This run uses the ASAP7 PDK with modified .lib files. The gates' delay, capacitance and power values were changed, so the results differ from those of the original ASAP7. The other PDK files (.lef, .gds, wire RC) are unchanged.

## src/rtl/seq_pkg.sv

```systemverilog
// Shared types and sizing for the serial pattern stream controller.
package seq_pkg;

   localparam int WORD_W    = 8;                 // bits per input word
   localparam int PAT_W     = 4;                 // detector pattern width
   localparam int CNT_W     = 4;                 // per-word match count width (max 8)
   localparam int TOT_W     = 16;                // running match total width
   localparam int BIT_CNT_W = $clog2(WORD_W);
   localparam int FILL_W    = $clog2(PAT_W);

   localparam logic [TOT_W-1:0] TOT_MAX = '1;

   // Controller states: accept a word, serialise it, hand out the result.
   typedef enum logic [1:0] {
      ST_IDLE   = 2'd0,
      ST_SHIFT  = 2'd1,
      ST_REPORT = 2'd2
   } state_e;

endpackage

```

## src/rtl/seq_stream_ctrl_if.sv

```systemverilog
// Input-word and result handshakes of the stream controller.
interface seq_stream_ctrl_if;
   import seq_pkg::*;

   logic              s_valid;
   logic              s_ready;
   logic [WORD_W-1:0] s_data;
   logic              m_valid;
   logic              m_ready;
   logic [CNT_W-1:0]  m_count;

   // The controller consumes words and produces counts.
   modport slave (
      input  s_valid, s_data, m_ready,
      output s_ready, m_valid, m_count
   );

   // The environment produces words and consumes counts.
   modport master (
      output s_valid, s_data, m_ready,
      input  s_ready, m_valid, m_count
   );

endinterface

```

## src/rtl/seq_det_core.sv

```systemverilog
// Serial pattern detector: bit history, fill level, match and overlap handling.
// History survives across words so patterns straddling a word boundary match.
module seq_det_core
   import seq_pkg::*;
(
   input  logic             clk,
   input  logic             rst,            // async, active-low
   input  logic             clr,            // sync clear of history
   input  logic             load,           // word acceptance: latch config
   input  logic [PAT_W-1:0] load_pattern,
   input  logic             load_overlap,
   input  logic             bit_valid,      // one serial bit this cycle
   input  logic             bit_in,
   output logic             match
);

   localparam logic [FILL_W-1:0] FILL_FULL = FILL_W'(PAT_W - 1);

   logic [PAT_W-1:0]  pat_q,  pat_d;
   logic              ovl_q,  ovl_d;
   logic [PAT_W-2:0]  hist_q, hist_d;
   logic [FILL_W-1:0] fill_q, fill_d;
   logic              hist_clr;

   // Match on the newest bit; a coincident clr cancels it.
   always_comb begin
      match = bit_valid && !clr && (fill_q == FILL_FULL) && ({hist_q, bit_in} == pat_q);
   end

   // Next-state of configuration, history and fill.
   always_comb begin
      // NOTE: every variable gets a default first so no path leaves it unassigned and infers a latch.
      pat_d    = pat_q;
      ovl_d    = ovl_q;
      hist_d   = hist_q;
      fill_d   = fill_q;
      hist_clr = clr;

      if (load) begin
         pat_d = load_pattern;
         ovl_d = load_overlap;
         // A new pattern must not match against bits gathered for the old one.
         if (load_pattern != pat_q) hist_clr = 1'b1;
      end

      if (bit_valid && !clr) begin
         if (match && !ovl_q) begin
            hist_clr = 1'b1;
         end else begin
            hist_d = {hist_q[PAT_W-3:0], bit_in};
            if (fill_q != FILL_FULL) fill_d = fill_q + FILL_W'(1);
         end
      end

      if (hist_clr) begin
         hist_d = '0;
         fill_d = '0;
      end
   end

   // Detector state registers.
   always_ff @(posedge clk or negedge rst) begin
      if (!rst) begin
         pat_q  <= '0;
         ovl_q  <= 1'b0;
         hist_q <= '0;
         fill_q <= '0;
      end else begin
         // NOTE: non-blocking assignments so every flop samples the pre-edge value of the others.
         pat_q  <= pat_d;
         ovl_q  <= ovl_d;
         hist_q <= hist_d;
         fill_q <= fill_d;
      end
   end

endmodule

```

## src/rtl/seq_stream_ctrl.sv

```systemverilog
// Stream controller: accepts 8-bit words, feeds them LSB first into the
// serial detector, and reports the number of matches found in each word.
module seq_stream_ctrl
   import seq_pkg::*;
(
   input  logic               clk,
   input  logic               rst,          // async, active-low
   input  logic               clr,
   input  logic [PAT_W-1:0]   cfg_pattern,
   input  logic               cfg_overlap,
   seq_stream_ctrl_if.slave   bus,
   output logic [TOT_W-1:0]   det_total,
   output logic               busy
);

   localparam logic [BIT_CNT_W-1:0] LAST_BIT = BIT_CNT_W'(WORD_W - 1);

   state_e                 state_q,     state_d;
   logic [BIT_CNT_W-1:0]   bit_cnt_q,   bit_cnt_d;
   logic [CNT_W-1:0]       word_cnt_q,  word_cnt_d;
   logic [WORD_W-1:0]      data_q,      data_d;
   logic [TOT_W-1:0]       det_total_q, det_total_d;

   logic s_ready;
   logic m_valid;
   logic det_load;
   logic det_bit_valid;
   logic det_bit;
   logic det_match;

   assign det_bit = data_q[bit_cnt_q];

   seq_det_core u_det (
      .clk          (clk),
      .rst          (rst),
      .clr          (clr),
      .load         (det_load),
      .load_pattern (cfg_pattern),
      .load_overlap (cfg_overlap),
      .bit_valid    (det_bit_valid),
      .bit_in       (det_bit),
      .match        (det_match)
   );

   // FSM next-state, word counters and handshake outputs.
   always_comb begin
      state_d       = state_q;
      bit_cnt_d     = bit_cnt_q;
      word_cnt_d    = word_cnt_q;
      data_d        = data_q;
      det_load      = 1'b0;
      det_bit_valid = 1'b0;
      s_ready       = 1'b0;
      m_valid       = 1'b0;

      unique case (state_q)
         ST_IDLE: begin
            s_ready = 1'b1;
            if (bus.s_valid) begin
               data_d     = bus.s_data;
               bit_cnt_d  = '0;
               word_cnt_d = '0;
               det_load   = 1'b1;
               state_d    = ST_SHIFT;
            end
         end
         ST_SHIFT: begin
            det_bit_valid = 1'b1;
            bit_cnt_d     = bit_cnt_q + BIT_CNT_W'(1);
            if (det_match) word_cnt_d = word_cnt_q + CNT_W'(1);
            if (bit_cnt_q == LAST_BIT) state_d = ST_REPORT;
         end
         ST_REPORT: begin
            m_valid = 1'b1;
            if (bus.m_ready) state_d = ST_IDLE;
         end
         default: state_d = ST_IDLE;
      endcase
   end

   // Saturating total of matches; clr takes priority over a coincident match.
   always_comb begin
      det_total_d = det_total_q;
      if (clr) begin
         det_total_d = '0;
      end else if (det_match && (det_total_q != TOT_MAX)) begin
         det_total_d = det_total_q + TOT_W'(1);
      end
   end

   // Controller state registers.
   always_ff @(posedge clk or negedge rst) begin
      if (!rst) begin
         state_q     <= ST_IDLE;
         bit_cnt_q   <= '0;
         word_cnt_q  <= '0;
         data_q      <= '0;
         det_total_q <= '0;
      end else begin
         state_q     <= state_d;
         bit_cnt_q   <= bit_cnt_d;
         word_cnt_q  <= word_cnt_d;
         data_q      <= data_d;
         det_total_q <= det_total_d;
      end
   end

   assign bus.s_ready = s_ready;
   assign bus.m_valid = m_valid;
   assign bus.m_count = word_cnt_q;
   assign det_total   = det_total_q;
   assign busy        = (state_q != ST_IDLE);

endmodule
```

## src/flat_wrapper.sv

```systemverilog
// flat-port wrapper written by rule: the top's interface ports become plain ports
module seq_stream_ctrl_flat import seq_pkg::*;
  (clk, rst, clr, cfg_pattern, cfg_overlap, det_total, busy, bus_s_valid, bus_s_data, bus_m_ready, bus_s_ready, bus_m_valid, bus_m_count);
  seq_stream_ctrl_if bus_i ();
  input  logic clk;
  input  logic rst;
  input  logic clr;
  input  logic [PAT_W-1:0] cfg_pattern;
  input  logic cfg_overlap;
  output logic [TOT_W-1:0] det_total;
  output logic busy;
  input wire logic [$bits(bus_i.s_valid)-1:0] bus_s_valid;
  input wire logic [$bits(bus_i.s_data)-1:0] bus_s_data;
  input wire logic [$bits(bus_i.m_ready)-1:0] bus_m_ready;
  output wire logic [$bits(bus_i.s_ready)-1:0] bus_s_ready;
  output wire logic [$bits(bus_i.m_valid)-1:0] bus_m_valid;
  output wire logic [$bits(bus_i.m_count)-1:0] bus_m_count;
  assign bus_i.s_valid = bus_s_valid;
  assign bus_i.s_data = bus_s_data;
  assign bus_i.m_ready = bus_m_ready;
  assign bus_s_ready = bus_i.s_ready;
  assign bus_m_valid = bus_i.m_valid;
  assign bus_m_count = bus_i.m_count;
  seq_stream_ctrl u_core (.clk(clk), .rst(rst), .clr(clr), .cfg_pattern(cfg_pattern), .cfg_overlap(cfg_overlap), .bus(bus_i), .det_total(det_total), .busy(busy));
endmodule
```

## config.mk

```make
export PLATFORM = asap7
export DESIGN_NAME = seq_stream_ctrl_flat
export DESIGN_NICKNAME = d
export VERILOG_FILES = /design/src/rtl/seq_pkg.sv /design/src/rtl/seq_stream_ctrl_if.sv /design/src/rtl/seq_det_core.sv /design/src/rtl/seq_stream_ctrl.sv /design/src/flat_wrapper.sv
export SDC_FILE = /design/constraint.sdc
export NUM_CORES = 1
export LEC_CHECK = 0
export BC_NLDM_LIB_FILES = /design/modified/asap7sc7p5t_AO_RVT_FF_nldm_211120.lib /design/modified/asap7sc7p5t_INVBUF_RVT_FF_nldm_220122.lib /design/modified/asap7sc7p5t_OA_RVT_FF_nldm_211120.lib /design/modified/asap7sc7p5t_SIMPLE_RVT_FF_nldm_211120.lib /design/modified/asap7sc7p5t_SEQ_RVT_FF_nldm_220123.lib
export CORE_MARGIN = 1.2
export CORE_UTILIZATION = 63
export CORNER = BC
export CTS_CLUSTER_SIZE = 30
export DETAILED_ROUTE_END_ITERATION = 8
export DONT_BUFFER_PORTS = 1
export PLACE_DENSITY = 0.85
export SLEW_MARGIN = 5
export SYNTH_ARGS = -nofsm -noshare
export SYNTH_HDL_FRONTEND = slang
export SYNTH_HIERARCHICAL = 1
export SYNTH_MINIMUM_KEEP_SIZE = 0
export SYNTH_SLANG_ARGS = --single-unit
```

## constraint.sdc

```tcl
# times in ps, capacitances in fF
create_clock -name clk -period 600 [get_ports clk]
set_clock_uncertainty 5 [all_clocks]
set_input_delay 90 -clock clk [delete_from_list [all_inputs] [get_ports clk]]
set_output_delay 90 -clock clk [all_outputs]
set_load 2 [all_outputs]
```

## asap7_excerpts/config.mk

```make
# Some lines of asap7/config.mk
# The design's config.mk overrides what is set with ?=.
export DONT_USE_CELLS          = *x1p*_ASAP7* *xp*_ASAP7*
export DONT_USE_CELLS          += SDF* ICG*
export MIN_ROUTING_LAYER       ?= M2
export MIN_CLK_ROUTING_LAYER   ?= M4
export MAX_ROUTING_LAYER       ?= M7
```

## asap7_excerpts/tech.lef

```lef
# Some lines of asap7/lef/asap7_tech_1x_201209.lef
LAYER M2
  TYPE ROUTING ;
  DIRECTION HORIZONTAL ;
  WIDTH 0.018 ;
  PITCH 0.045 0.036 ;
END M2
LAYER M3
  TYPE ROUTING ;
  DIRECTION VERTICAL ;
  PITCH 0.036 ;
  WIDTH 0.018 ;
END M3
LAYER M4
  TYPE ROUTING ;
  DIRECTION HORIZONTAL ;
  PITCH 0.048 ;
  WIDTH 0.024 ;
END M4
LAYER M5
  TYPE ROUTING ;
  DIRECTION VERTICAL ;
  PITCH 0.048 ;
  WIDTH 0.024 ;
END M5
LAYER M6
  TYPE ROUTING ;
  DIRECTION HORIZONTAL ;
  PITCH 0.064 ;
  WIDTH 0.032 ;
END M6
LAYER M7
  TYPE ROUTING ;
  DIRECTION VERTICAL ;
  PITCH 0.064 ;
  WIDTH 0.032 ;
  TYPE ROUTING ;
  DIRECTION VERTICAL ;
END M7
# Some lines of asap7/lef/asap7sc7p5t_28_R_1x_220121a.lef
SITE asap7sc7p5t
  CLASS CORE ;
  SIZE 0.054 BY 0.270 ;
END asap7sc7p5t
```

## asap7_excerpts/setRC.tcl

```tcl
# Some lines of asap7/setRC.tcl
# kohm/um and fF/um, for estimates until the routed wires are extracted.
set_layer_rc -layer M2 -resistance 4.62311E-02 -capacitance 1.84542E-01
set_layer_rc -layer M3 -resistance 3.63251E-02 -capacitance 1.53955E-01
set_layer_rc -layer M4 -resistance 2.03083E-02 -capacitance 1.89434E-01
set_layer_rc -layer M5 -resistance 1.93005E-02 -capacitance 1.71593E-01
set_layer_rc -layer M6 -resistance 1.18619E-02 -capacitance 1.76146E-01
set_layer_rc -layer M7 -resistance 1.25311E-02 -capacitance 1.47030E-01
set_wire_rc -signal -resistance 3.23151E-02 -capacitance 1.73323E-01
set_wire_rc -clock -resistance 5.13971E-02 -capacitance 1.44549E-01
```

## asap7_excerpts/modified/cells.lib

```liberty
/* modified .lib: these are not the original PDK's values */
/* Excerpt of the modified library that the flow read. Cells: for some kinds of gate, the type with
   the most instances after synthesis of the first run. Some cells of the worst setup path after
   synthesis of the first run are included. Some of that path's arcs have their delay table, with
   only the index points near the path's slews and loads. Where several tables fit an arc's edges,
   the slowest sets its delay; tables that set no delay on this path are left out. The other tables
   are samples, cut to their first index points. Units and nominal conditions, the same in each
   file, are given once. Everything else is left out. */
/* /design/modified/asap7sc7p5t_AO_RVT_FF_nldm_211120.lib (modified) */
library (asap7sc7p5t_AO_RVT_FF_nldm_211120) {
  delay_model : table_lookup;
  capacitive_load_unit (1,ff);
  leakage_power_unit : "1pW";
  time_unit : "1ps";
  voltage_unit : "1V";
  input_threshold_pct_fall : 50;
  input_threshold_pct_rise : 50;
  nom_voltage : 0.77;
  output_threshold_pct_fall : 50;
  output_threshold_pct_rise : 50;
  slew_lower_threshold_pct_fall : 10;
  slew_lower_threshold_pct_rise : 10;
  slew_upper_threshold_pct_fall : 90;
  slew_upper_threshold_pct_rise : 90;
  lu_table_template (delay_template_7x7_x1) {
    variable_1 : input_net_transition;
    variable_2 : total_output_net_capacitance;
  }
  power_lut_template (power_template_7x7_x1) {
    variable_1 : input_transition_time;
    variable_2 : total_output_net_capacitance;
  }
  cell (AO21x1_ASAP7_75t_R) {
    area : 0.08748;
    leakage_power () {
      value : 63.1516;
    }
    pin (Y) {
      direction : output;
      function : "(A1 * A2) + (B)";
      max_capacitance : 46.08;
      timing () {
        related_pin : "A2";
        timing_sense : positive_unate;
        timing_type : combinational;
        cell_rise (delay_template_7x7_x1) {
          index_1 ("10, 20, 40, 80");
          index_2 ("0.72, 1.44, 2.88");
          values ( \
            "17.6294, 20.5316, 25.7425", \
            "20.4074, 23.3806, 28.6282", \
            "23.8627, 26.8188, 32.1446", \
            "28.5335, 31.5443, 36.8261" \
          );
        }
      }
      internal_power () {
        related_pin : "B";
        when : "(!A1 * !A2)";
        rise_power (power_template_7x7_x1) {
          index_1 ("5, 10");
          index_2 ("0.72, 1.44, 2.88");
          values ( \
            "0.132037, 0.138248, 0.143635", \
            "0.125697, 0.130808, 0.136384" \
          );
        }
      }
    }
    pin (A1) {
      direction : input;
      capacitance : 0.626208;
    }
    pin (A2) {
      direction : input;
      capacitance : 0.640515;
    }
    pin (B) {
      direction : input;
      capacitance : 0.640808;
    }
  }
}
/* /design/modified/asap7sc7p5t_INVBUF_RVT_FF_nldm_220122.lib (modified) */
library (asap7sc7p5t_INVBUF_RVT_FF_nldm_211120) {
  lu_table_template (delay_template_7x7_x1) {
    variable_1 : input_net_transition;
    variable_2 : total_output_net_capacitance;
  }
  cell (BUFx2_ASAP7_75t_R) {
    area : 0.0729;
    leakage_power () {
      value : 37.4008;
    }
    pin (Y) {
      direction : output;
      function : "A";
      max_capacitance : 92.16;
    }
    pin (A) {
      direction : input;
      capacitance : 0.600124;
    }
  }
  cell (BUFx6f_ASAP7_75t_R) {
    area : 0.1458;
    pin (Y) {
      direction : output;
      function : "A";
      max_capacitance : 184.32;
      timing () {
        related_pin : "A";
        timing_sense : positive_unate;
        timing_type : combinational;
        cell_fall (delay_template_7x7_x1) {
          index_1 ("10, 20");
          index_2 ("2.88, 5.76");
          values ( \
            "24.3245, 27.2711", \
            "29.9219, 32.9142" \
          );
        }
      }
    }
    pin (A) {
      direction : input;
      capacitance : 1.38649;
    }
  }
  cell (INVx1_ASAP7_75t_R) {
    area : 0.04374;
    leakage_power () {
      value : 15.9819;
    }
    pin (Y) {
      direction : output;
      function : "!A";
      max_capacitance : 46.08;
      timing () {
        related_pin : "A";
        timing_sense : negative_unate;
        timing_type : combinational;
        cell_rise (delay_template_7x7_x1) {
          index_1 ("10, 20");
          index_2 ("2.88, 5.76, 11.52");
          values ( \
            "13.5953, 21.8028, 38.0911", \
            "17.3602, 25.5721, 41.8086" \
          );
        }
      }
    }
    pin (A) {
      direction : input;
      capacitance : 0.765762;
    }
  }
}
/* /design/modified/asap7sc7p5t_OA_RVT_FF_nldm_211120.lib (modified) */
library (asap7sc7p5t_OA_RVT_FF_nldm_211120) {
  lu_table_template (delay_template_7x7_x1) {
    variable_1 : input_net_transition;
    variable_2 : total_output_net_capacitance;
  }
  cell (OA211x2_ASAP7_75t_R) {
    area : 0.11664;
    pin (Y) {
      direction : output;
      function : "(A1 * B * C) + (A2 * B * C)";
      max_capacitance : 92.16;
      timing () {
        related_pin : "B";
        timing_sense : positive_unate;
        timing_type : combinational;
        when : "(A1 * A2 * C)";
        cell_fall (delay_template_7x7_x1) {
          index_1 ("10, 20, 40");
          index_2 ("1.44, 2.88");
          values ( \
            "34.4862, 38.1382", \
            "38.4584, 42.1156", \
            "47.2977, 50.9139" \
          );
        }
      }
    }
    pin (A1) {
      direction : input;
      capacitance : 0.443756;
    }
    pin (A2) {
      direction : input;
      capacitance : 0.467744;
    }
    pin (B) {
      direction : input;
      capacitance : 0.358354;
    }
    pin (C) {
      direction : input;
      capacitance : 0.366754;
    }
  }
  cell (OAI21x1_ASAP7_75t_R) {
    area : 0.11664;
    leakage_power () {
      value : 51.2818;
    }
    pin (Y) {
      direction : output;
      function : "(!A1 * !A2) + (!B)";
      max_capacitance : 46.08;
    }
    pin (A1) {
      direction : input;
      capacitance : 1.01615;
    }
    pin (A2) {
      direction : input;
      capacitance : 0.884714;
    }
    pin (B) {
      direction : input;
      capacitance : 1.13069;
    }
  }
}
/* /design/modified/asap7sc7p5t_SIMPLE_RVT_FF_nldm_211120.lib (modified) */
library (asap7sc7p5t_SIMPLE_RVT_FF_nldm_250407) {
  lu_table_template (delay_template_7x7) {
    variable_1 : input_net_transition;
    variable_2 : total_output_net_capacitance;
  }
  power_lut_template (power_template_7x7) {
    variable_1 : input_transition_time;
    variable_2 : total_output_net_capacitance;
  }
  cell (AND2x2_ASAP7_75t_R) {
    area : 0.08748;
    cell_leakage_power : 81.3367;
    leakage_power () {
      value : 81.3367;
    }
    pin (Y) {
      direction : output;
      function : "(A * B)";
      max_capacitance : 92.16;
      timing () {
        related_pin : "A";
        timing_sense : positive_unate;
        timing_type : combinational;
        cell_rise (delay_template_7x7) {
          index_1 ("5, 10");
          index_2 ("1.44, 2.88, 5.76");
          values ( \
            "23.6023, 27.6437, 34.6152", \
            "25.1777, 29.2152, 36.1775" \
          );
        }
      }
    }
    pin (A) {
      direction : input;
      capacitance : 0.520285;
    }
    pin (B) {
      direction : input;
      capacitance : 0.53085;
    }
  }
  cell (NAND2x1_ASAP7_75t_R) {
    area : 0.08748;
    cell_leakage_power : 36.5114;
    leakage_power () {
      value : 36.5114;
    }
    pin (Y) {
      direction : output;
      function : "(!A) + (!B)";
      max_capacitance : 46.08;
      timing () {
        related_pin : "A";
        timing_sense : negative_unate;
        timing_type : combinational;
        cell_rise (delay_template_7x7) {
          index_1 ("5, 10");
          index_2 ("0.72, 1.44");
          values ( \
            "8.68553, 10.9281", \
            "10.5213, 12.7772" \
          );
        }
      }
    }
    pin (A) {
      direction : input;
      capacitance : 1.04661;
    }
    pin (B) {
      direction : input;
      capacitance : 1.04813;
    }
  }
  cell (NOR2x1_ASAP7_75t_R) {
    area : 0.08748;
    cell_leakage_power : 21.1015;
    leakage_power () {
      value : 21.1015;
    }
    pin (Y) {
      direction : output;
      function : "(!A * !B)";
      max_capacitance : 46.08;
      timing () {
        related_pin : "A";
        timing_sense : negative_unate;
        timing_type : combinational;
        cell_rise (delay_template_7x7) {
          index_1 ("5, 10");
          index_2 ("0.72, 1.44, 2.88");
          values ( \
            "9.33562, 11.9348, 17.0185", \
            "11.0125, 13.6947, 18.8038" \
          );
        }
      }
    }
    pin (A) {
      direction : input;
      capacitance : 1.27464;
    }
    pin (B) {
      direction : input;
      capacitance : 1.2919;
    }
  }
  cell (OR2x2_ASAP7_75t_R) {
    area : 0.08748;
    pin (Y) {
      direction : output;
      function : "(A) + (B)";
      max_capacitance : 92.16;
      timing () {
        related_pin : "B";
        timing_sense : positive_unate;
        timing_type : combinational;
        cell_fall (delay_template_7x7) {
          index_1 ("40, 80, 160");
          index_2 ("1.44, 2.88");
          values ( \
            "39.8086, 43.7757", \
            "49.8021, 53.9686", \
            "63.6622, 68.246" \
          );
        }
      }
    }
    pin (A) {
      direction : input;
      capacitance : 0.700425;
    }
    pin (B) {
      direction : input;
      capacitance : 0.697891;
    }
  }
  cell (OR3x1_ASAP7_75t_R) {
    area : 0.08748;
    cell_leakage_power : 32.0349;
    leakage_power () {
      value : 32.0349;
    }
    pin (Y) {
      direction : output;
      function : "(A) + (B) + (C)";
      max_capacitance : 46.08;
    }
    pin (A) {
      direction : input;
      capacitance : 0.797508;
    }
    pin (B) {
      direction : input;
      capacitance : 0.748088;
    }
    pin (C) {
      direction : input;
      capacitance : 0.788447;
    }
  }
  cell (TIEHIx1_ASAP7_75t_R) {
    area : 0.04374;
    cell_leakage_power : 0.605392;
    leakage_power () {
      value : 0.605392;
    }
    pin (H) {
      direction : output;
      function : "1";
    }
  }
  cell (XNOR2x2_ASAP7_75t_R) {
    area : 0.16038;
    cell_leakage_power : 145.103;
    leakage_power () {
      value : 145.103;
    }
    pin (Y) {
      direction : output;
      function : "(A * B) + (!A * !B)";
      max_capacitance : 92.16;
      timing () {
        related_pin : "B";
        timing_sense : negative_unate;
        timing_type : combinational;
        when : "!A";
        cell_fall (delay_template_7x7) {
          index_1 ("10, 20");
          index_2 ("1.44, 2.88, 5.76");
          values ( \
            "32.4577, 35.7206, 41.0761", \
            "34.8647, 38.1292, 43.4968" \
          );
        }
      }
      internal_power () {
        related_pin : "B";
        rise_power (power_template_7x7) {
          index_1 ("5, 10");
          index_2 ("1.44, 2.88, 5.76");
          values ( \
            "1.84501, 1.87413, 1.89884", \
            "1.82739, 1.85476, 1.88099" \
          );
        }
      }
    }
    pin (A) {
      direction : input;
      capacitance : 1.03895;
    }
    pin (B) {
      direction : input;
      capacitance : 0.973766;
    }
  }
}
/* /design/modified/asap7sc7p5t_SEQ_RVT_FF_nldm_220123.lib (modified) */
library (asap7sc7p5t_SEQ_RVT_FF_nldm_220123) {
  lu_table_template (delay_template_7x7) {
    variable_1 : input_net_transition;
    variable_2 : total_output_net_capacitance;
  }
  power_lut_template (passive_power_template_7x1) {
    variable_1 : input_transition_time;
  }
  cell (DFFASRHQNx1_ASAP7_75t_R) {
    area : 0.37908;
    leakage_power () {
      value : 108.682;
    }
    pin (QN) {
      direction : output;
      function : "IQN";
      max_capacitance : 46.08;
      timing () {
        related_pin : "CLK";
        timing_sense : non_unate;
        timing_type : rising_edge;
        cell_fall (delay_template_7x7) {
          index_1 ("5, 10, 20");
          index_2 ("2.88, 5.76, 11.52");
          values ( \
            "73.4079, 88.5321, 112.923", \
            "75.8224, 90.9421, 115.332", \
            "80.2256, 95.3461, 119.732" \
          );
        }
      }
    }
    pin (CLK) {
      direction : input;
      capacitance : 0.488057;
      internal_power () {
        when : "(!D * !RESETN * !SETN * !QN)";
        rise_power (passive_power_template_7x1) {
          index_1 ("5, 10");
          values ( \
            "0.63555, 0.626354" \
          );
        }
      }
    }
    pin (D) {
      direction : input;
      capacitance : 0.604726;
    }
    pin (RESETN) {
      direction : input;
      capacitance : 0.778822;
    }
    pin (SETN) {
      direction : input;
      capacitance : 1.12953;
    }
    ff (IQN,IQNN) {
      clear : "!SETN";
      clocked_on : "CLK";
      next_state : "!D";
      preset : "!RESETN";
    }
  }
}
```

(results with the modified .lib)
# After elaboration in Yosys (flattened, before gate mapping)
# Cells that the tools add are included.
# classes
n_addsub	4
mul	0
n_div	0
order_cmp	1
n_eq_ne	13
n_shift	0
n_mux	29
bitwise_logic	0
n_reduce_logical	19
# ops
cell	count
two-way mux 16 bit	2
adder 16 x 1 -> 16 bit (second input constant)	1
inequality test 16 bit (second input constant)	1
two-way mux 2 bit	7
two-way mux 3 bit	4
two-way mux 1 bit	10
nonzero test 2 bit	5
AND reduction 3 bit	3
two-way mux 4 bit	2
inequality test 2 bit (second input constant)	4
one-hot mux 4 bit (2 select lines)	1
one-hot mux 2 bit (3 select lines)	1
one-hot mux 3 bit (2 select lines)	1
AND reduction 2 bit	3
logical AND 1 bit	5
adder 4 x 1 -> 4 bit (second input constant)	1
equality test 2 bit (second input constant)	2
equality test 4 bit	1
< comparator 3 x 4 -> 1 bit (second input constant)	1
inequality test 2 x 1 -> 1 bit (second input constant)	2
inequality test 4 bit	1
adder 3 x 1 -> 3 bit (second input constant)	1
binary-select mux 1 bit (select 3 bit)	1
equality test 3 bit (second input constant)	1
other kinds (4)	5
# word_totals
reg_bits	43
latch_bits	0
ram_bits	0
rom_bits	0
output_inout_bits	23
word_cells	75
mem_count	0

# Depth between registers and ports, before layout
# Gate-level depths: netlist of the first run.
# logic_depth
ltp_word	10
depth_mapped	13

# Modules after synthesis
# The synthesis of the first run kept the hierarchy.
# by_module_without_submodules
mod	n_inst	cells_each	area_each_um2	seq_area_each_um2
seq_stream_ctrl	1	190	26.477	12.510
seq_det_core	1	54	8.281	3.791

# Worst setup path after synthesis of the first run
# No wires, ideal clock.
# synth_timing
kind	flip-flop to flip-flop
startpoint	register u_core.bit_cnt_q[1]
endpoint	register u_core.det_total_q[14], in the netlist u_core/det_total[14]
setup_ps	8.7
t_arrival_ps	507.5
path_slack_ps	78.9
path_stages_with_launch	14
path_buffers	2
period_less_slack_ps	521.1
path_cell_list	DFFASRHQNx1 BUFx2 OR2x2 OAI21x1 AO21x1 OA21x2 XNOR2x2 OR5x1 INVx1 INVx2 OR3x2 OR5x1 OA211x2 BUFx6f
# synth_via
elab_chain_cells	6
# synth_lines
element	line_no	rtl
start: declaration	seq_stream_ctrl.sv:19	logic [BIT_CNT_W-1:0] bit_cnt_q, bit_cnt_d;
start signal: assignment	seq_stream_ctrl.sv:101	bit_cnt_q <= bit_cnt_d;
binary-select mux 1 bit (select 3 bit)	seq_stream_ctrl.sv:31	assign det_bit = data_q[bit_cnt_q];
two-way mux 1 bit (implied by the code)	seq_stream_ctrl.sv:31	
via u_core.det_bit	seq_stream_ctrl.sv:28	logic det_bit;
equality test 4 bit	seq_det_core.sv:27	match = bit_valid && !clr && (fill_q == FILL_FULL) && ({hist_q, bit_in} == pat_q);
logical AND 1 bit	seq_det_core.sv:27	
via u_core.det_match	seq_stream_ctrl.sv:29	logic det_match;
logical AND 1 bit	seq_stream_ctrl.sv:86	end else if (det_match && (det_total_q != TOT_MAX)) begin
nonzero test 2 bit (no line)	-	
end signal: assignment	seq_stream_ctrl.sv:104	det_total_q <= det_total_d;
end: declaration	seq_stream_ctrl.sv:22	logic [TOT_W-1:0] det_total_q, det_total_d;
# The timed path passes the listed nets, and every way through them passes these cells. The select of a mux whose other input is x is not followed.
# A chain may end at the register's enable or synchronous reset.

# Worst setup path in the final report of the first run
# Same ends and word-level chain as after synthesis.

# The excerpt's cells in the synthesized netlist of the first run
# synth_cells_by_type
cell_type	count	area_um2
DFFASRHQNx1	43	16.300
INVx1	35	1.531
AO21x1	20	1.750
NOR2x1	16	1.400
XNOR2x2	11	1.764
AND2x2	11	0.962
OR3x1	11	0.962
NAND2x1	10	0.875
OAI21x1	9	1.050
OR2x2	6	0.525
BUFx2	6	0.437
OA211x2	5	0.583
TIEHIx1	2	0.087
BUFx6f	1	0.146
types not in the excerpt (19)	58	6.386
total	244	34.759

# Worst setup path after synthesis of the first run, arc by arc
# No wires, ideal clock.
# synth_path_start
kind	flip-flop to flip-flop
launch_clock_arrival_ps	0.0
# synth_path_arcs
cell_type	pins	edges	input_transition_ps	fanout	output_load_fF	cell_delay_ps
DFFASRHQNx1	CLK -> QN	rise -> fall	0.0	4	3.46	74.0
BUFx2	A -> Y	fall -> fall	46.5	10	7.51	59.0
OR2x2	B -> Y	fall -> fall	40.9	1	1.13	39.2
OAI21x1	B -> Y	fall -> rise	13.1	1	0.64	7.8
AO21x1	A2 -> Y	rise -> rise	20.9	1	0.53	19.8
OA21x2	A2 -> Y	rise -> rise	9.5	2	1.67	21.4
XNOR2x2	B -> Y	rise -> fall	13.2	2	1.39	33.1
OR5x1	B -> Y	fall -> fall	11.6	1	0.77	45.7
INVx1	A -> Y	fall -> rise	18.2	4	3.11	17.4
INVx2	A -> Y	rise -> fall	24.0	8	6.42	17.1
OR3x2	A -> Y	fall -> fall	22.1	4	3.54	49.2
OR5x1	D -> Y	fall -> fall	24.7	2	1.45	58.8
OA211x2	B -> Y	fall -> fall	25.2	1	1.38	40.6
BUFx6f	A -> Y	fall -> fall	14.1	1	0.60	24.3
# synth_capture
t_arrival_ps	507.5
required_time_ps	586.3
path_slack_ps	78.9

(results with the modified .lib)
==> results_dict.tcl, run 1 <==
set metrics [dict create \
    rrSetupSlack_ps 95 \
    ant_nets 0 \
    grt_pass1_vias 2129 \
    grt_usage 0.0772 \
    leakagePower_nw 11.4 \
    ctsResizeCount 0 \
    finalMaxSlewViolations 0 \
    synth-async-reset-ratio 1.00 \
    dpl_worst_slack_ps 99.1 \
    cts_tree "built" \
    synth.largest_area_cell "DFFASRHQNx1" \
    synth.most_common_cell "DFFASRHQNx1" \
    wl_per_cell_um 1.65 \
    rows 26 \
    pwr_density_cell_mw_per_mm2 13700 \
    cp-start-kind "flop" \
    dp_cells 330 \
    numCtsBuffers 5 \
    synthTopCellsByArea "DFFASRHQNx1 (47%), XNOR2x2 (5.1%), AO21x1 (5.0%)" \
    critical_path.slowest_cell "DFFASRHQNx1" \
    pin_count 41 \
    hold_buffers 13 \
    relSlewSlack 0.282 \
    fp.dieH_um 9.83 \
    syn_avg_cell_area_um2 0.142 \
    end_kind "flop" \
    setup_viol_count_final 0 \
    status "complete, no violations" \
    hold_viol 0 \
    cpMostUsedCell "OR5x1" \
    dieWidth_um 9.83 \
    syn_inst 244 \
    path_class "flop to flop" \
    areaGrowthSynthToFinish_pct 12.8 \
    max_freq_mhz 1980 \
    hold_path.class "primary input to flop" \
    dpl-instance-area_um2 37.5 \
    cp_top_family "simple AND/OR/NAND/NOR gates" \
    ctsLongestPathBuffers 2 \
    firstDrtPassIters 4 \
    yosys_warnings 34 \
    worst_slack_ps 95.4 \
    p_comb_frac 0.339 \
    drt_iter0_drc 42 \
    place_congestion 0.563 \
    clkTransAtPathRegs_ps 48 \
    coreArea_um2 51.6 \
    setup-tns-final_ps 0 \
    switching_share 0.259 \
    ys_seq_area_frac 0.469 \
    clock_sink_count 43 \
    arrival_ps 577 \
    routed_wl_um 579 \
    cts_setup_buffers 0 \
    dr_total_vias 2287 \
    placement.io_buffers 0 \
    grt_setup_unrepaired "false" \
    pwr-share-seq 0.504 \
    required_ps 672 \
    cpPeakStageDelay_ps 125 \
    clockPowerShare 0.157 \
    fin_crit_ps 505 \
    drc_errors 0 \
    synth.distinct_cells 33 \
    cap_violations 0 \
    synth_top_area_frac 0.469 \
    grt_max_degree 44 \
    synthFlopType "DFFASRHQNx1" \
    nets 316 \
    netlist_area_um2 34.8 \
    clock_latency_ps 75 \
    crit_path_cell_trace "OR2x2 -> OAI21x1 -> AO21x1 -> OA21x2 -> XNOR2x2 -> OR5x1 -> INVx1 -> INVx2 -> OR3x2 -> OR5x1 -> OA211x2" \
    holdWs_ps 9.04 \
    antennaDiodeCount 0 \
    internal_power_mw 0.398 \
    htree_levels 2 \
    finish.utilization 0.760 \
    cts-root-buf "BUFx2" \
    fin_total_pwr_mw 0.537 \
    drive_gt1_frac 0.271 \
    grt_pass1_wl_um 974 \
    design_area_um2 39.2 \
    ys_ff_latch 43 \
    viasPerCell 6.52 \
    dieArea_um2 96.6 \
    tightest_slew_ps 230 \
    worstPathMaxFanout 13 \
    power_switching_mw 0.139 \
    path_buf_inv 2 \
    initial_utilization 0.674 \
    netlist_top_cells_count "DFFASRHQNx1 (43), INVx1 (35), AO21x1 (20)" \
    final_cells 351 \
    grt-ovfl-total 0 \
    min_period_over_period 0.841 \
    ir_drop_mv 2.90 \
    hpwl_um 432 \
]
## worst register-to-register path, delay by kind of cell, from the launching register on
| family | cells | stage delay [ps] |
|---|---|---|
| flip-flops | 1 | 125 |
| XOR/XNOR | 1 | 34 |
| buffers and inverters | 2 | 37 |
| AND/OR/NAND/NOR | 4 | 215 |
| AO/OA/AOI/OAI | 4 | 91 |
## kinds of logic after synthesis
kind of cell | after synthesis | synth area share
AO/OA/AOI/OAI | 49 | 0.148
other | 2 | 0.00252
XOR/XNOR | 14 | 0.0646
buffers and inverters | 46 | 0.0692
flip-flops | 43 | 0.469
AND/OR/NAND/NOR | 90 | 0.246
## sequential cells by signal, summed over array words and instances, names as in the netlist
| name | flops |
|---|---|
| u_core/bit_cnt_q | 3 |
| u_core/bus.m_count | 4 |
| u_core/data_q | 8 |
| u_core/det_total | 16 |
| u_core/state_q | 2 |
| u_core/u_det/fill_q | 2 |
| u_core/u_det/hist_q | 3 |
| u_core/u_det/ovl_q | 1 |
| u_core/u_det/pat_q | 4 |
## path summary, 6_finish.rpt
| path | start | end | cells past startpoint |
|---|---|---|---|
| worst max register to register | u_core/bit_cnt_q[1] | u_core/det_total[14] | 11 |
| max in group asynchronous | rst | u_core/data_q[3] | 1 |
| min in group asynchronous | rst | u_core/det_total[8] | 1 |
| worst max-delay path | u_core/bit_cnt_q[1] | u_core/det_total[14] | 11 |
| worst min register to register | u_core/det_total[15] | u_core/det_total[15] | 1 |
| worst min-delay path | bus_s_valid | u_core/bit_cnt_q[2] | 2 |
## layout by cell type (no fill, tap or decap), types with 8 or more instances in the layout
master and instances:
BUFx2 19, OR3x1 11, TIEHIx1 43, NOR2x1 16
INVx1 35, DFFASRHQNx1 43, AND2x2 11, OAI21x1 9
NAND2x1 10, AND3x1 8, XNOR2x2 11, AO21x1 20
## layout make-up
type	count	area (um^2)
multi-input cells	153	16.0
repair buffers	14	1.04
clock buffers	8	0.787
flip-flops and latches	43	16.3
inverters	38	1.71
well taps	52	1.52
fillers	273	12.4
tie cells	43	1.88
## metal layers
metal	up-vias	GRT usage	wire, um
M1	883	-	-
M3	134	0.160	293
M7	-	0	0
M5	0	0.0283	28
M6	0	0	0
M4	28	0.0372	62
M2	1242	0.151	195
## power groups by stage
stage	Combinational, mW	Clock, mW	Sequential, mW
2_1_floorplan	0.178	0	0.265
3_3_place_gp	0.174	0	0.275
3_5_place_dp	0.176	0	0.276
4_1_cts	0.182	0.0846	0.271
5_1_grt	0.189	0.0872	0.274
6_report	0.182	0.0843	0.271
Power figures use the tool's default switching activity.
==> inputs of run 2 (changes only) <==
==> constraint.sdc (replaced) <==
# times in ps, capacitances in fF
create_clock -name clk -period 529 [get_ports clk]
set_clock_uncertainty 5 [all_clocks]
set_input_delay 79.35 -clock clk [delete_from_list [all_inputs] [get_ports clk]]
set_output_delay 79.35 -clock clk [all_outputs]
set_load 2 [all_outputs]
(results with the modified .lib)
==> results_dict.tcl, run 2 (synthesis results as in run 1) <==
set metrics [dict create \
    arrival_ps 556 \
    status "complete, no violations" \
    dieArea_um2 96.6 \
    max_freq_mhz 2070 \
    placement.io_buffers 0 \
    numCtsBuffers 5 \
    place_congestion 0.562 \
    fp.dieH_um 9.83 \
    rows 26 \
    largest_reg_flops 16 \
    crit_path_cell_trace "OR2x2 -> OAI21x1 -> AO21x1 -> OA21x2 -> XNOR2x2 -> OR5x1 -> INVx1 -> INVx2 -> OR3x2 -> OR5x1 -> OA211x2" \
    nets 321 \
    wl_m3_um 304 \
    coreArea_um2 51.6 \
    leakagePower_nw 11.4 \
    relSlewSlack 0.228 \
    tightest_slew_ps 247 \
    holdWs_ps 5.36 \
    hold_path_depth 2 \
    hold_path.class "primary input to flop" \
    setup-tns-final_ps 0 \
    cpMostUsedCell "OR5x1" \
    viasPerCell 6.61 \
    cap_violations 0 \
    dieWidth_um 9.83 \
    wl_m2_um 201 \
    worstPathMaxFanout 9 \
    routed_wl_um 587 \
    r2r_cells 11 \
    dr_total_vias 2348 \
    firstDrtPassIters 2 \
    reg2reg_from "u_core/bit_cnt_q[1]" \
    ctsResizeCount 0 \
    cp-start-kind "flop" \
    cp_top_family "simple AND/OR/NAND/NOR gates" \
    antennaDiodeCount 0 \
    path_class "flop to flop" \
    final_cell_mix "DFFASRHQNx1 (43), TIEHIx1 (43), INVx1 (35), BUFx2 (20), AO21x1 (20)" \
    hold_viol 0 \
    clock_sink_count 43 \
    min_period_over_period 0.914 \
    grt_setup_unrepaired "false" \
    cpPeakStageDelay_ps 110 \
    ctsLongestPathBuffers 2 \
    wl_m4_um 60 \
    grt-ovfl-total 0 \
    cp-startpoint "u_core/bit_cnt_q[1]" \
    hpwl_um 449 \
    drive_gt1_frac 0.281 \
    grt_pass1_wl_um 970 \
    cts-root-buf "BUFx2" \
    areaGrowthSynthToFinish_pct 13.4 \
    drc_errors 0 \
    pin_count 41 \
    critical_path.slowest_cell "DFFASRHQNx1" \
    grt_max_degree 44 \
    required_ps 601 \
    path_buf_inv 2 \
    worst-path-stages 11 \
    cts_tree "built" \
    clock_latency_ps 76 \
    initial_utilization 0.674 \
    fillerInstances 261 \
    ir_drop_mv 3.34 \
    ant_nets 0 \
    pwr_density_cell_mw_per_mm2 15200 \
    end_kind "flop" \
    wl_per_cell_um 1.65 \
    setup_viol_count_final 0 \
    drt_iter0_drc 40 \
    clkTransAtPathRegs_ps 49 \
    finalMaxSlewViolations 0 \
    grt_usage 0.0758 \
    hp-start "bus_s_data[3]" \
    htree_levels 2 \
    grt_pass1_vias 2178 \
    fin_crit_ps 483 \
]
[run 2: cell type report]
| cell class | instances | area [um^2] | share of cell area |
|---|---|---|---|
| Sequential cell | 43 | 16.3 | 0.414 |
| Multi-Input combinational cell | 153 | 16.0 | 0.405 |
| Tie cell | 43 | 1.88 | 0.0477 |
| Inverter | 38 | 1.71 | 0.0433 |
| Tap cell | 52 | 1.52 | 0.0385 |
| Timing Repair Buffer | 19 | 1.44 | 0.0366 |
| Clock buffer | 6 | 0.539 | 0.0137 |
| Clock inverter | 1 | 0.0583 | 0.00148 |
[run 2: metal layers]
metal / GRT usage / part of all wire / up-vias
M7: 0 / 0 / -
M3: 0.160 / 0.52 / 155
M4: 0.0323 / 0.10 / 25
M2: 0.156 / 0.34 / 1276
M6: 0 / 0 / 0
M5: 0.0219 / 0.034 / 0
M1: - / - / 892
[run 2: path summary, 6_finish.rpt]
check	endpoint	slack (ps)
setup reg to reg	u_core/det_total[14]	46
max in group asynchronous	u_core/det_total[0]	435
hold / removal	u_core/data_q[3]	5
setup / recovery	u_core/det_total[14]	46
hold reg to reg	u_core/det_total[15]	65
min in group asynchronous	u_core/data_q[3]	22
[run 2: per-stage QoR]
step / cells / power [mW] / utilization / setup slack (ps) / cell area [um^2]
final: 355 / 0.601 / 0.764 / 45.6 / 39.4
after global routing: 355 / 0.616 / 0.764 / 31.6 / 39.4
after CTS: 354 / 0.600 / 0.763 / 45.8 / 39.3
after detailed placement: 333 / 0.522 / 0.732 / 52.1 / 37.7
after global placement: 333 / 0.518 / 0.732 / 58.5 / 37.7
after floorplan: 285 / 0.502 / - / 7.87 / 36.6
[run 2: what timing repair did]
item                      CTS  global route
setup buffers               0             0
hold buffers               14             1
hold endpoints to repair   61             8
[run 2: worst reg2reg max path, stage by stage, from the launching register on]
cell and delay, ps:
DFFASRHQNx1 110, OR2x2 49, OAI21x1 9, AO21x1 21
OA21x2 22, XNOR2x2 34, OR5x1 46, INVx1 19
INVx2 19, OR3x2 52, OR5x1 61, OA211x2 40
[run 2: power breakdown]
part           total (mW)  leakage [nW]  internal, mW  switching [mW]
combinational       0.224          8.63         0.137          0.0874
sequential          0.300          2.61         0.265          0.0349
clock              0.0767         0.175        0.0393          0.0374
